[config.mk]
export PLATFORM = ihp-sg13g2
export DESIGN_NAME = alu_seq_ctrl
export DESIGN_NICKNAME = d
export VERILOG_FILES = /design/src/rtl/alu_ctrl_pkg.sv /design/src/rtl/alu_iter_cnt.sv /design/src/rtl/alu_seq_ctrl.sv
export SDC_FILE = /design/constraint.sdc
export NUM_CORES = 1
export LEC_CHECK = 0
export BUFFER_PORTS_ARGS = -buffer_cell sg13g2_buf_4
export CORE_MARGIN = 35
export CORE_UTILIZATION = 55
export DETAILED_ROUTE_END_ITERATION = 10
export PLACE_DENSITY = 0.86
export SLEW_MARGIN = 20
export SYNTH_ARGS = -nofsm -noshare
export SYNTH_HDL_FRONTEND = slang
export SYNTH_SLANG_ARGS = --single-unit
[constraint.sdc]
create_clock -name clk -period 3.25 [get_ports clk]
set_clock_uncertainty 0.1 [all_clocks]
set_input_delay 0.4875 -clock clk [delete_from_list [all_inputs] [get_ports clk]]
set_output_delay 0.4875 -clock clk [all_outputs]
set_load 0.02 [all_outputs]
[src/rtl/alu_ctrl_pkg.sv]
// ---------------------------------------------------------------------------
// alu_ctrl_pkg
// Shared definitions for the multi-cycle ALU sequencing controller:
//   - MIPS funct codes recognised by the controller
//   - HILO_OPEN, the control word that opens the HiLo path of a unit
//   - the controller state enum
//   - the op-class enum and the decode function that maps a funct onto it
//   - the packed bundle of registered controller outputs
// ---------------------------------------------------------------------------
package alu_ctrl_pkg;

  localparam logic [5:0] FN_AND   = 6'b100100;
  localparam logic [5:0] FN_OR    = 6'b100101;
  localparam logic [5:0] FN_ADD   = 6'b100000;
  localparam logic [5:0] FN_SUB   = 6'b100010;
  localparam logic [5:0] FN_SLT   = 6'b101010;
  localparam logic [5:0] FN_SRL   = 6'b000010;
  localparam logic [5:0] FN_MFHI  = 6'b010000;
  localparam logic [5:0] FN_MFLO  = 6'b010010;
  localparam logic [5:0] FN_MULTU = 6'b011001;
  localparam logic [5:0] FN_DIVU  = 6'b011011;

  localparam logic [5:0] HILO_OPEN = 6'b111111;

  typedef enum logic [1:0] {
    IDLE,
    EXEC,
    ITER,
    HILO
  } state_t;

  typedef enum logic [2:0] {
    CLS_ILLEGAL,
    CLS_ALU,
    CLS_SHT,
    CLS_MF,
    CLS_MUL,
    CLS_DIV
  } op_class_t;

  // Every controller output travels together so the whole set can be
  // computed combinationally and captured in one register.
  typedef struct packed {
    logic       busy;
    logic       done;
    logic       illegal;
    logic       hiloWe;
    logic [5:0] ctrlAlu;
    logic [5:0] ctrlSht;
    logic [5:0] ctrlMul;
    logic [5:0] ctrlDiv;
    logic [5:0] ctrlMux;
  } ctrl_out_t;

  // Map a funct code onto the unit that owns it; anything unknown is illegal.
  function automatic op_class_t decodeOp(input logic [5:0] f);
    op_class_t cls;
    cls = CLS_ILLEGAL;
    case (f)
      FN_AND, FN_OR, FN_ADD, FN_SUB, FN_SLT: cls = CLS_ALU;
      FN_SRL:                                cls = CLS_SHT;
      FN_MFHI, FN_MFLO:                      cls = CLS_MF;
      FN_MULTU:                              cls = CLS_MUL;
      FN_DIVU:                               cls = CLS_DIV;
      default:                               cls = CLS_ILLEGAL;
    endcase
    return cls;
  endfunction

endpackage

[src/rtl/alu_iter_cnt.sv]
// ---------------------------------------------------------------------------
// alu_iter_cnt
// Iteration counter for the multi-cycle MULTU/DIVU sequence. Counts from 0 up
// to WIDTH-1 and then holds; it never wraps.
// Ports:
//   clk     rising-edge clock
//   rst     synchronous active-high reset, clears the count
//   i_clr   synchronous load-zero
//   i_en    advance the count by one (ignored once the terminal count is hit)
//   o_iter  current count
//   o_last  high when the count equals WIDTH-1
// ---------------------------------------------------------------------------
module alu_iter_cnt #(
  parameter int WIDTH = 32,
  parameter int CNT_W = $clog2(WIDTH)
) (
  input  logic             clk,
  input  logic             rst,
  input  logic             i_clr,
  input  logic             i_en,
  output logic [CNT_W-1:0] o_iter,
  output logic             o_last
);

  localparam logic [CNT_W-1:0] LAST_CNT = CNT_W'(WIDTH - 1);

  logic [CNT_W-1:0] r_iter;
  logic             w_last;

  assign w_last = (r_iter == LAST_CNT);

  // Clear has priority over enable; the terminal count is sticky so the
  // counter can never run past WIDTH-1 even if enable stays high.
  always_ff @(posedge clk) begin
    if (rst || i_clr) begin
      r_iter <= '0;
    end else if (i_en && !w_last) begin
      r_iter <= r_iter + CNT_W'(1);
    end
  end

  assign o_iter = r_iter;
  assign o_last = w_last;

endmodule

[src/rtl/alu_seq_ctrl.sv]
// ---------------------------------------------------------------------------
// alu_seq_ctrl
// Sequencing controller for the multi-cycle ALU datapath. A start strobe in
// IDLE latches a funct code; single-cycle ops spend one EXEC cycle, MULTU and
// DIVU iterate WIDTH cycles and then spend one HILO cycle writing HiLo.
// Ports:
//   clk       rising-edge clock
//   rst       synchronous active-high reset
//   start     request strobe, only looked at in IDLE
//   funct     operation code, sampled together with start
//   busy      high whenever the controller is not IDLE
//   done      one-cycle pulse on the last cycle of an operation
//   illegal   one-cycle pulse after a start with an unsupported funct
//   iter      iteration index while iterating, else 0
//   ctrl_alu  funct for AND/OR/ADD/SUB/SLT during EXEC
//   ctrl_sht  funct for SRL during EXEC
//   ctrl_mul  funct while iterating MULTU, HILO_OPEN in its HILO cycle
//   ctrl_div  funct while iterating DIVU, HILO_OPEN in its HILO cycle
//   ctrl_mux  latched funct in EXEC/ITER, HILO_OPEN in HILO
//   hilo_we   HiLo register write enable
// ---------------------------------------------------------------------------
module alu_seq_ctrl
  import alu_ctrl_pkg::*;
#(
  parameter int WIDTH = 32,
  parameter int CNT_W = $clog2(WIDTH)
) (
  input  logic             clk,
  input  logic             rst,
  input  logic             start,
  input  logic [5:0]       funct,
  output logic             busy,
  output logic             done,
  output logic             illegal,
  output logic [CNT_W-1:0] iter,
  output logic [5:0]       ctrl_alu,
  output logic [5:0]       ctrl_sht,
  output logic [5:0]       ctrl_mul,
  output logic [5:0]       ctrl_div,
  output logic [5:0]       ctrl_mux,
  output logic             hilo_we
);

  state_t     r_state;
  state_t     w_nextState;
  logic [5:0] r_funct;
  ctrl_out_t  r_out;
  ctrl_out_t  w_nextOut;

  logic [5:0] w_opFunct;
  op_class_t  w_opClass;
  logic       w_accept;
  logic       w_last;
  logic       w_cntClr;
  logic       w_cntEn;

  // In IDLE the live funct is the candidate op; once busy only the latched
  // copy matters, so funct changes during an operation have no effect.
  always_comb begin
    w_opFunct = r_funct;
    if (r_state == IDLE) begin
      w_opFunct = funct;
    end
    w_opClass = decodeOp(w_opFunct);
    w_accept  = (r_state == IDLE) && start && (w_opClass != CLS_ILLEGAL);
  end

  // The counter is held at zero in every cycle that will not be an ITER
  // cycle, so it starts at 0 on entry and reads 0 outside ITER.
  assign w_cntClr = (w_nextState != ITER);
  assign w_cntEn  = (r_state == ITER);

  alu_iter_cnt #(
    .WIDTH (WIDTH),
    .CNT_W (CNT_W)
  ) u_iter_cnt (
    .clk    (clk),
    .rst    (rst),
    .i_clr  (w_cntClr),
    .i_en   (w_cntEn),
    .o_iter (iter),
    .o_last (w_last)
  );

  // State register plus latched funct; rst overrides everything.
  always_ff @(posedge clk) begin
    if (rst) begin
      r_state <= IDLE;
      r_funct <= '0;
    end else begin
      r_state <= w_nextState;
      if (w_accept) begin
        r_funct <= funct;
      end
    end
  end

  // Next-state logic. Starts are only seen in IDLE; an illegal code keeps
  // the controller in IDLE.
  always_comb begin
    w_nextState = r_state;
    case (r_state)
      IDLE: begin
        if (start) begin
          case (w_opClass)
            CLS_MUL, CLS_DIV:        w_nextState = ITER;
            CLS_ALU, CLS_SHT, CLS_MF: w_nextState = EXEC;
            default:                 w_nextState = IDLE;
          endcase
        end
      end
      EXEC: w_nextState = IDLE;
      ITER: begin
        if (w_last) begin
          w_nextState = HILO;
        end
      end
      HILO:    w_nextState = IDLE;
      default: w_nextState = IDLE;
    endcase
  end

  // Output decode from the upcoming state so every output is a register
  // that already shows the new state's controls in its first cycle.
  always_comb begin
    w_nextOut         = '0;
    w_nextOut.busy    = (w_nextState != IDLE);
    w_nextOut.illegal = (r_state == IDLE) && start && (w_opClass == CLS_ILLEGAL);
    case (w_nextState)
      EXEC: begin
        w_nextOut.done    = 1'b1;
        w_nextOut.ctrlMux = w_opFunct;
        if (w_opClass == CLS_ALU) begin
          w_nextOut.ctrlAlu = w_opFunct;
        end
        if (w_opClass == CLS_SHT) begin
          w_nextOut.ctrlSht = w_opFunct;
        end
      end
      ITER: begin
        w_nextOut.ctrlMux = w_opFunct;
        if (w_opClass == CLS_MUL) begin
          w_nextOut.ctrlMul = w_opFunct;
        end
        if (w_opClass == CLS_DIV) begin
          w_nextOut.ctrlDiv = w_opFunct;
        end
      end
      HILO: begin
        w_nextOut.done    = 1'b1;
        w_nextOut.hiloWe  = 1'b1;
        w_nextOut.ctrlMux = HILO_OPEN;
        if (w_opClass == CLS_MUL) begin
          w_nextOut.ctrlMul = HILO_OPEN;
        end
        if (w_opClass == CLS_DIV) begin
          w_nextOut.ctrlDiv = HILO_OPEN;
        end
      end
      default: begin
      end
    endcase
  end

  // Registered output bundle.
  always_ff @(posedge clk) begin
    if (rst) begin
      r_out <= '0;
    end else begin
      r_out <= w_nextOut;
    end
  end

  assign busy     = r_out.busy;
  assign done     = r_out.done;
  assign illegal  = r_out.illegal;
  assign hilo_we  = r_out.hiloWe;
  assign ctrl_alu = r_out.ctrlAlu;
  assign ctrl_sht = r_out.ctrlSht;
  assign ctrl_mul = r_out.ctrlMul;
  assign ctrl_div = r_out.ctrlDiv;
  assign ctrl_mux = r_out.ctrlMux;

endmodule
; ---- Word level (Yosys, flattened, before mapping)
; Cells that the tools add are included.
[totals]
regBits = 47
latch_bits = 0
mem_bits_rw = 0
romBits = 0
inputBits = 9
output_inout_bits = 39
elab_cells = 72
n_memories = 0
[op_classes]
addsub = 1
multipliers = 0
div = 0
order_cmp = 0
eq_ne = 23
n_shift = 0
mux = 14
bitwise_logic = 3
n_reduce_logical = 19
[ops]
columns = cell, count
row1 = == test 6 bit (second input constant), 5
row2 = 2-to-1 mux 6 bit, 5
row3 = == test 6 x 5 -> 1 bit (second input constant), 4
row4 = case mux 12 bit (2 select lines), 1
row5 = case mux 3 bit (5 select lines), 1
row6 = case mux 6 bit (2 select lines), 1
row7 = OR reduction 2 bit, 5
row8 = OR reduction 3 bit, 3
row9 = == test 2 bit (second input constant), 4
row10 = == test 3 x 2 -> 1 bit (second input constant), 2
row11 = == test 3 bit (second input constant), 2
row12 = == test 6 x 2 -> 1 bit (second input constant), 1
row13 = case mux 2 bit (3 select lines), 1
row14 = adder 5 x 1 -> 5 bit (second input constant), 1
row15 = == test 5 bit (second input constant), 1
row16 = OR reduction 5 bit, 1
row17 = == test 2 x 1 -> 1 bit (second input constant), 2
row18 = logical AND 1 bit, 4
row19 = 2-to-1 mux 2 bit, 2
row20 = case mux 2 bit (2 select lines), 1
row21 = == test 3 x 1 -> 1 bit (second input constant), 1
row22 = logical NOT 3 bit, 1
row23 = NOT 1 bit, 3
row24 = nonzero test 3 bit, 1
row25 = 6 further kinds, 7

; ---- Logic depth before layout (Yosys ltp)
; Gate-level depths: netlist (run 1).
[logic_depth]
word_depth = 13
depth_mapped = 8
mapped_depth_nobuf = 6

; ---- Hierarchy
; Synthesis (run 1) repeated with hierarchy kept, for this count alone.
[hier_totals]
hier_cells = 185
hier_area_um2 = 3302.1
[modules_own_cells]
columns = module, instances, cells_per_inst, area_per_inst_um2, seq_area_each_um2
row1 = alu_seq_ctrl, 1, 158, 2837.6, 1616.6
row2 = alu_iter_cnt, 1, 27, 464.5, 244.9

; ---- Least setup slack after synthesis (run 1)
; No wires, ideal clock.
[synth_timing]
path_kind = input to register
start = in funct[5]
end = reg r_out, in the netlist ctrl_mux[0]
setup_time_ps = 125
arrival_ps = 1364
required_time_ps = 3025
slack_ps = 1661
path_stages = 6
n_path_buf = 0
path_cell_list = nor4_1 a21oi_2 or4_1 o21ai_1 nor2b_2 a21oi_1
[synth_via]
elab_chain_len = 12
word_cells_on_any_way = 29
cone_classes = eq/ne: 18 / mux: 6 / reduce/logical: 5
[synth_lines]
columns = element, line_no
row1 = from (decl), alu_seq_ctrl.sv:31  ; input logic [5:0] funct,
row2 = 2-to-1 mux 6 bit (*), alu_seq_ctrl.sv:61  ; if (r_state == IDLE) begin
row3 = == test 6 bit / == test 6 x 5 -> 1 bit (equally long branches), alu_ctrl_pkg.sv:59  ; case (f)
row4 = OR reduction 5 bit / OR reduction 2 bit (equally long branches), alu_ctrl_pkg.sv:59
row5 = case mux 3 bit (5 select lines) (*), alu_ctrl_pkg.sv:59
row6 = "== test 3 x 1 -> 1 bit, or another cell as far along", alu_seq_ctrl.sv:105  ; case (w_opClass)
row7 = OR reduction 3 bit / OR reduction 2 bit (equally long branches), alu_seq_ctrl.sv:105
row8 = case mux 2 bit (2 select lines) (*), alu_seq_ctrl.sv:105
row9 = 2-to-1 mux 2 bit (*), alu_seq_ctrl.sv:104  ; if (start) begin
row10 = case mux 2 bit (3 select lines) (*), alu_seq_ctrl.sv:102  ; case (r_state)
row11 = == test 2 bit / == test 2 x 1 -> 1 bit (equally long branches), alu_seq_ctrl.sv:129  ; case (w_nextState)
row12 = OR reduction 2 bit (no line), -
row13 = case mux 6 bit (2 select lines) (*), alu_seq_ctrl.sv:129
row14 = to (signal assigned), alu_seq_ctrl.sv:170  ; r_out <= w_nextOut;
row15 = to (decl), alu_seq_ctrl.sv:47  ; ctrl_out_t r_out;
; Every way passes the cells marked *; elsewhere a longest branch is shown, timed or not.
; A chain may end at the register's enable or synchronous reset.

; ---- Worst setup path in the final report (run 1)
[layout_timing]
start = in funct[5]
end = reg r_out, in the netlist ctrl_mux[3]
; Same word-level chain as after synthesis.

==> results by group, run 1 <==
Outcome
  • Status: complete, no violations

GRT
  • GRT Overall Usage: roughly 4.2%
  • GR Layer Usage Metal3: slightly below 7%
  • Metal4 Resource Use GR: 0%
  • GR Util Metal2: a little over a tenth
  • GR Overflow Total: 0
  • Vias in the first global route: approximately 1400
  • Largest net degree at the start of global routing: 9
  • Antenna violations before repair: 0
  • Grt peak-use layer: Metal2
  • First-pass GRT wire length: 9.71 mm

Power and ir drop
  • Pwr per Cell Area: between 200 and 250 nW/µm²
  • Lkg Pwr: just under 0.09 µW
  • Switching share of power: between 15 and 20%
  • Flop pwr share: 71.5%
  • Int Pwr: between 700 and 800 µW
  • Part of the power in the clock network: 22.2%
  • Comb pwr share: approximately 6.3%
  • Switch Pwr: ~140 µW
  • VDD IR max: between 1 and 1.5 mV

Logic synthesis
  • Sequential-to-total area share from yosys stat: between 60% and 70%
  • Most used DFF post-synth: dfrbpq_1
  • Most frequent cell after synthesis: dfrbpq_1
  • Flops & latches, synth: 38
  • Mapped Area: approximately 3000 µm²
  • Synth warnings: 1
  • Top cells by count, synth: dfrbpq_1 (38), nor2_1 (23), a21oi_1 (16)
  • Unique masters post-synth: 30
  • Syn_area_per_cell: ~18 µm²
  • Cells after synthesis: about 170
  • Top post-synthesis cells by area: dfrbpq_1 (62%), nor2_1 (5.5%), a21oi_1 (4.8%), o21ai_1 (3.0%), nand2_1 (2.6%)
  • Synth area leader: dfrbpq_1
  • Share of the synthesized area in the top cell type: approximately three fifths

STA
  • Setup violations, final: 0
  • WHS: about 240 ps
  • Fin. max-slew vios: 0
  • Max Freq: about 0.61 GHz
  • Max-fanout violation count: 0
  • Fin. Hold Viols: 0
  • Final setup TNS: 0 ps
  • Final min period: around 1600 ps
  • Final worst setup slack: around 1600 ps
  • Max_slew headroom: just under 90%
  • RSZ-0062 raised after global routing: false
  • Fin crit share: 50.7%
  • Worst slew pin tran: around 310 ps

Clock tree
  • Num CTS Buffers: 9
  • TritonCTS clock tree: done
  • Worst-skew pair later-pin latency: 210 ps
  • Clk slew on worst S/H paths: about 40 ps
  • H-tree levels: 3
  • PostCTS Resize Cnt: 0
  • Clock sinks: 38
  • Setup Fix Bufs, Post-CTS: 0
  • Longest Clk Path Bufs: 2
  • Hold-fix buffers, CTS: 0
  • Root Driver: buf_4

Die
  • FP Rows: 18
  • Num ports: 48
  • Total Die Area: 20800 µm²
  • Die extent in y: about 140 µm
  • Initial Util: about 60%
  • Core Area: 5030 µm²
  • Die W: ~140 µm
  • TAP cells: 0

Drt
  • Post-DR vias/cell: 5.29
  • Initial DRC count: roughly 140
  • DR DRC count: 0
  • DR vias: between 1000 and 1500
  • Final WL: about 6.3 mm
  • Average wire per standard cell: about 25 µm
  • Drt pass-1 iters: 4
  • Final ANT Viol Nets: 0

Placed design
  • IO buf count: 47
  • Routability cong.: 0.575
  • Setup WS pre-CTS: approximately 1400 ps
  • Dpl hpwl: roughly 5.4 mm

Critical path
  • CP delay by family, top: simple AND/OR/NAND/NOR gates
  • Worst endpoint required time: 3230 ps
  • CP max-delay cell: or4_1
  • Startpoint Class: input pin
  • Crit path max fanout: 7
  • Crit path kind: input pin to flip-flop
  • Critical path arrival: around 1600 ps
  • Crit-path max cell delay: 290 ps
  • Worst-path cell chain: buf_4, nor4_1, a21oi_2, or4_1, o21ai_1, nor2b_2, a21oi_1
  • WP buf/inv: 1
  • CP endpoint kind: flip-flop

Finish
  • Ant diodes: 0
  • Fillers: around 210
  • Nets: 264
  • Layout area overhead: 33.9%
  • Share of cells above drive strength 1: a little under a quarter
  • Final core utilization: around 80%

Run
  • Maxcap violations: 0

Min path
  • HP Class: flip-flop to flip-flop
==> metrics by stage <==
step / cell area [µm²] / std cells / total power, µW
global placement: 3900 / 244 / 708
floorplan: 3330 / 207 / 686
CTS: 4050 / 255 / 909
detailed placement: 3900 / 244 / 710
global route: 4050 / 255 / 934
finish: 4050 / 255 / 905
==> power groups by stage <==
stage | Sequential [µW] | Combinational [µW] | Clock, µW
finish | 648 | 56.7 | 201
global route | 648 | 62.2 | 224
CTS | 648 | 55.6 | 206
detailed placement | 655 | 55.5 | 0
global placement | 654 | 54.0 | 0
floorplan | 658 | 27.8 | 0
==> metal layers <==
layer	part of all wire [%]	wire, µm
Metal2	53	3350
Metal3	43	2720
Metal4	4.0	253
Metal5	0	0
==> flip-flops by register name, indices dropped and copies added, names as in the netlist, 2 cells and up <==
name               cells
ctrl_sht               6
r_funct                6
ctrl_alu               6
ctrl_mul               2
ctrl_div               2
u_iter_cnt.o_iter      5
ctrl_mux               6
==> cell usage in the layout, fill, tap and decap left out, drive strengths merged, types with 3 or more instances in the layout <==
master and n:
buf 58, dfrbpq 38, tiehi 38, nor2 24, a21oi 17, inv 16, nand2 11, o21ai 10
tielo 6, nor2b 5, nor4 4, mux2 4, nor3 4, and2 3, xnor2 3
==> logic make-up after synthesis <==
family                 after synthesis  share of synthesized area (%)
buffers and inverters               26                           6.48
AO/OA/AOI/OAI                       29                           9.00
flip-flops                          38                           61.6
other                                2                          0.480
AND/OR/NAND/NOR                     61                           17.6
XOR/XNOR                             5                           2.40
multiplexers                         4                           2.40
==> worst paths after layout <==
| path | start | end | slack, ps | depth (start not counted) |
|---|---|---|---|---|
| max | funct[5] | ctrl_mux[3]$_SDFF_PP0_ | 1600 | 7 |
| min | u_iter_cnt.o_iter[4]$_SDFFE_PP0P_ | hilo_we$_SDFF_PP0_ | 240 | 2 |
| max reg2reg | done$_SDFF_PP0_ | ctrl_mux[3]$_SDFF_PP0_ | 1620 | 6 |
| min reg2reg | u_iter_cnt.o_iter[4]$_SDFFE_PP0P_ | hilo_we$_SDFF_PP0_ | 240 | 2 |
==> tightest hold or removal path, delay by kind of cell (launching register included) <==
kind | cells | cell delay [ps]
flops | 1 | 200
simple gates | 2 | 110
==> layout make-up <==
class                   instances  area, µm²  share of cell area [%]
clock buffers                   9        131                    3.23
clock inverters                 2       10.9                   0.269
inverters                      14       76.2                    1.88
multi-input cells              99        951                    23.5
flip-flops and latches         38       1860                    46.0
tie cells                      44        319                    7.89
repair buffers                 49        697                    17.2
Note: power is estimated with default switching activity, not from simulation.
==> inputs of run 2 (changes only) <==
--- a/config.mk
+++ b/config.mk
@@ -5,11 +5,12 @@
 export SDC_FILE = /design/constraint.sdc
 export NUM_CORES = 1
 export LEC_CHECK = 0
+export ABC_AREA = 1
 export BUFFER_PORTS_ARGS = -buffer_cell sg13g2_buf_4
 export CORE_MARGIN = 35
-export CORE_UTILIZATION = 55
+export CORE_UTILIZATION = 52
 export DETAILED_ROUTE_END_ITERATION = 10
-export PLACE_DENSITY = 0.86
+export PLACE_DENSITY = 0.8
 export SLEW_MARGIN = 20
 export SYNTH_ARGS = -nofsm -noshare
 export SYNTH_HDL_FRONTEND = slang
==> constraint.sdc (replaced) <==
create_clock -name clk -period 1.7 [get_ports clk]
set_clock_uncertainty 0.1 [all_clocks]
set_input_delay 0.255 -clock clk [delete_from_list [all_inputs] [get_ports clk]]
set_output_delay 0.255 -clock clk [all_outputs]
set_load 0.02 [all_outputs]
==> run 2 against run 1 <==
  * Setup slack worse by 1400 ps
  * Non-clock buffer count rose by 4
  * Hold slack worse by 150 ps
  * Critical endpoint is now u_iter_cnt.o_iter[2]$_SDFFE_PP0P_
  * Register-to-register slack worse by 1500 ps
  * Synthesized area is 8.4% higher
  * Via count rose by 5.0%
  * Clock power is 95% higher
  * First-iteration DRC count shrank 53%
  * Power is 95% higher
==> results by group, run 2 <==
Power and ir drop
  • VDD IR max: between 2 and 2.5 mV
  • Pwr per Cell Area: 405 nW/µm²
  • Tot Pwr: 1770 µW
  • Lkg Pwr: approximately 0.13 µW

Die
  • FP Rows: 20
  • Die W: 149 µm
  • Num ports: 48
  • TAP cells: 0
  • Core Area: between 5000 and 6000 µm²
  • Initial Util: 54.7%
  • Total Die Area: 22300 µm²
  • Die extent in y: 149 µm

GRT
  • Vias in the first global route: 1500
  • GRT Overall Usage: roughly 3.9%
  • Antenna violations before repair: 0
  • Largest net degree at the start of global routing: 9
  • GR Overflow Total: 0
  • First-pass GRT wire length: about 9.4 mm

Logic synthesis
  • Sequential-to-total area share from yosys stat: 56.8%
  • Share of the synthesized area in the top cell type: ~57%
  • Top cells by count, synth: nand2_1 (46), dfrbpq_1 (38), inv_1 (23)
  • Synth area leader: dfrbpq_1
  • Unique masters post-synth: 20
  • Cells after synthesis: 208
  • Mapped Area: about 3300 µm²
  • Most frequent cell after synthesis: nand2_1
  • Most used DFF post-synth: dfrbpq_1
  • Synth warnings: 1
  • Top post-synthesis cells by area: dfrbpq_1 (57%), nand2_1 (10%), nand2_2 (6.0%), nor2_1 (4.7%), inv_1 (3.8%)
  • Flops & latches, synth: 38
  • Syn_area_per_cell: 15.8 µm²

Critical path
  • Worst-path cell chain: nor2_2, buf_2, nand2_2, nand2_2, nand3_1, nor3_2, nor2_1, nor2_2, nand3_1, nor2_1
  • CP delay by family, top: simple AND/OR/NAND/NOR gates
  • CP max-delay cell: dfrbpq_1
  • Crit path kind: flip-flop to flip-flop
  • Crit path max fanout: 8
  • WP buf/inv: 1
  • CP endpoint kind: flip-flop
  • Critical path origin: done$_SDFF_PP0_
  • Crit-path max cell delay: about 230 ps
  • Worst endpoint required time: 1690 ps
  • Reg2reg end: u_iter_cnt.o_iter[2]$_SDFFE_PP0P_
  • Slack of the worst reg-to-reg path: around 160 ps
  • Worst R2R Start: done$_SDFF_PP0_
  • Startpoint Class: flip-flop
  • Critical path arrival: roughly 1500 ps
  • Reg2reg path depth: 10

Drt
  • DR vias: about 1400
  • Final ANT Viol Nets: 0
  • Final WL: about 6.2 mm
  • Drt pass-1 iters: 4
  • Average wire per standard cell: approximately 20 µm
  • DR DRC count: 0
  • Initial DRC count: between 60 and 70
  • Post-DR vias/cell: 4.65

Clock tree
  • H-tree levels: 3
  • Worst-skew pair later-pin latency: between 200 and 250 ps
  • PostCTS Resize Cnt: 0
  • TritonCTS clock tree: done
  • Num CTS Buffers: 9
  • Clk slew on worst S/H paths: ~40 ps
  • Longest Clk Path Bufs: 2
  • Root Driver: buf_4
  • Clock sinks: 38

Finish
  • Fin area: 4360 µm²
  • Commonest cells after routing, fill and taps aside: buf_4 (56), nand2_1 (46), dfrbpq_1 (38), tiehi (38), inv_1 (25)
  • Nets: ~310
  • Layout area overhead: 33.1%
  • Most common cell after layout, fill and taps aside: buf_4
  • Share of cells above drive strength 1: between 20% and 30%
  • Ant diodes: 0

Min path
  • HP Class: input pin to flip-flop
  • Hold Path End: r_state[1]$_SDFF_PP0_
  • Worst Hold Path Cells: 2
  • Hold path startpoint: rst

STA
  • Final min period: 1540 ps
  • Setup violations, final: 0
  • Final setup TNS: 0 ps
  • RSZ-0062 raised after global routing: false
  • Fin. max-slew vios: 0
  • Max_slew headroom: approximately nine tenths
  • Fin. Hold Viols: 0
  • Worst slew pin tran: approximately 210 ps
  • Max Freq: between 0.6 and 0.7 GHz
  • Max-fanout violation count: 0
  • Fin crit share: between 90 and 100%

Outcome
  • Status: complete, no violations

Run
  • Maxcap violations: 0

Placed design
  • Post-DP Area: ~4200 µm²
  • Dpl hpwl: 5.19 mm
  • IO buf count: 47
  • Routability cong.: ~0.54
## run 2: changes by cell type in the layout (fill, tap and decap cells not counted), sizes merged, moves of 3 or more
cell   previous run  this run
mux2              4         0
nand3             2        11
nand2            11        64
nor2b             5        14
buf              58        62
inv              16        28
and2              3         0
o21ai            10         2
a21oi            17         3
nor2             24        27
## run 2: through the flow
stage	hold WS (ps)	instances	setup WS [ps]	util (%)
floorplan	208	250	356	-
global placement	241	291	197	70.2
detailed placement	253	291	121	70.2
CTS	81.3	302	105	72.6
global route	70.1	304	2.01	72.8
finish	86.6	304	155	72.8
## run 2: logic make-up (layout without fill, tap and decap cells)
kind of cell	Yosys count	count (layout)	synth area share (%)
xor gates and xnor gates	2	2	0.886
other	2	44	0.443
and+or+nand+nor	125	125	33.3
AOI/OAI and AO/OA	5	5	1.38
DFF	38	38	56.8
buffers and inverters	36	90	7.20
## run 2: repair_timing
action / in CTS / in global routing
setup buffers: 0 / 2
setup endpoints to repair: 0 / 1
hold buffers: 0 / 0
## run 2: how the worst max path moves through the flow
stage                                                   end  slack, ps  depth (start not counted)
after global placement               ctrl_mul[2]$_SDFF_PP0_        200                         10
after detailed placement             ctrl_mul[2]$_SDFF_PP0_        120                         10
final                     u_iter_cnt.o_iter[2]$_SDFFE_PP0P_        160                         10
after CTS                            ctrl_mul[2]$_SDFF_PP0_        110                         10
after global routing      u_iter_cnt.o_iter[2]$_SDFFE_PP0P_          2                         10
after floorplan                      ctrl_mux[0]$_SDFF_PP0_        360                         11
## run 2: final cells by class
cell class,count,area [µm²]
clock buffers,9,131
clock inverters,2,10.9
fillers,292,1630
inverters,26,147
multi-input cells,132,1160
flip-flops and latches,38,1860
tie cells,44,319
repair buffers,53,728
## run 2: report_power, final
| part | switching, µW | internal (µW) |
|---|---|---|
| Clock | 194 | 197 |
| Sequential | 6.17 | 1230 |
| Combinational | 78.9 | 57.8 |
## run 2: metal layers
layer,wire [µm],vias to the layer above,global-route usage (%)
Metal5,0,-,0
Metal4,34,0,0
Metal3,2970,13,6.57
Metal2,3150,601,9.23
Metal1,-,801,-
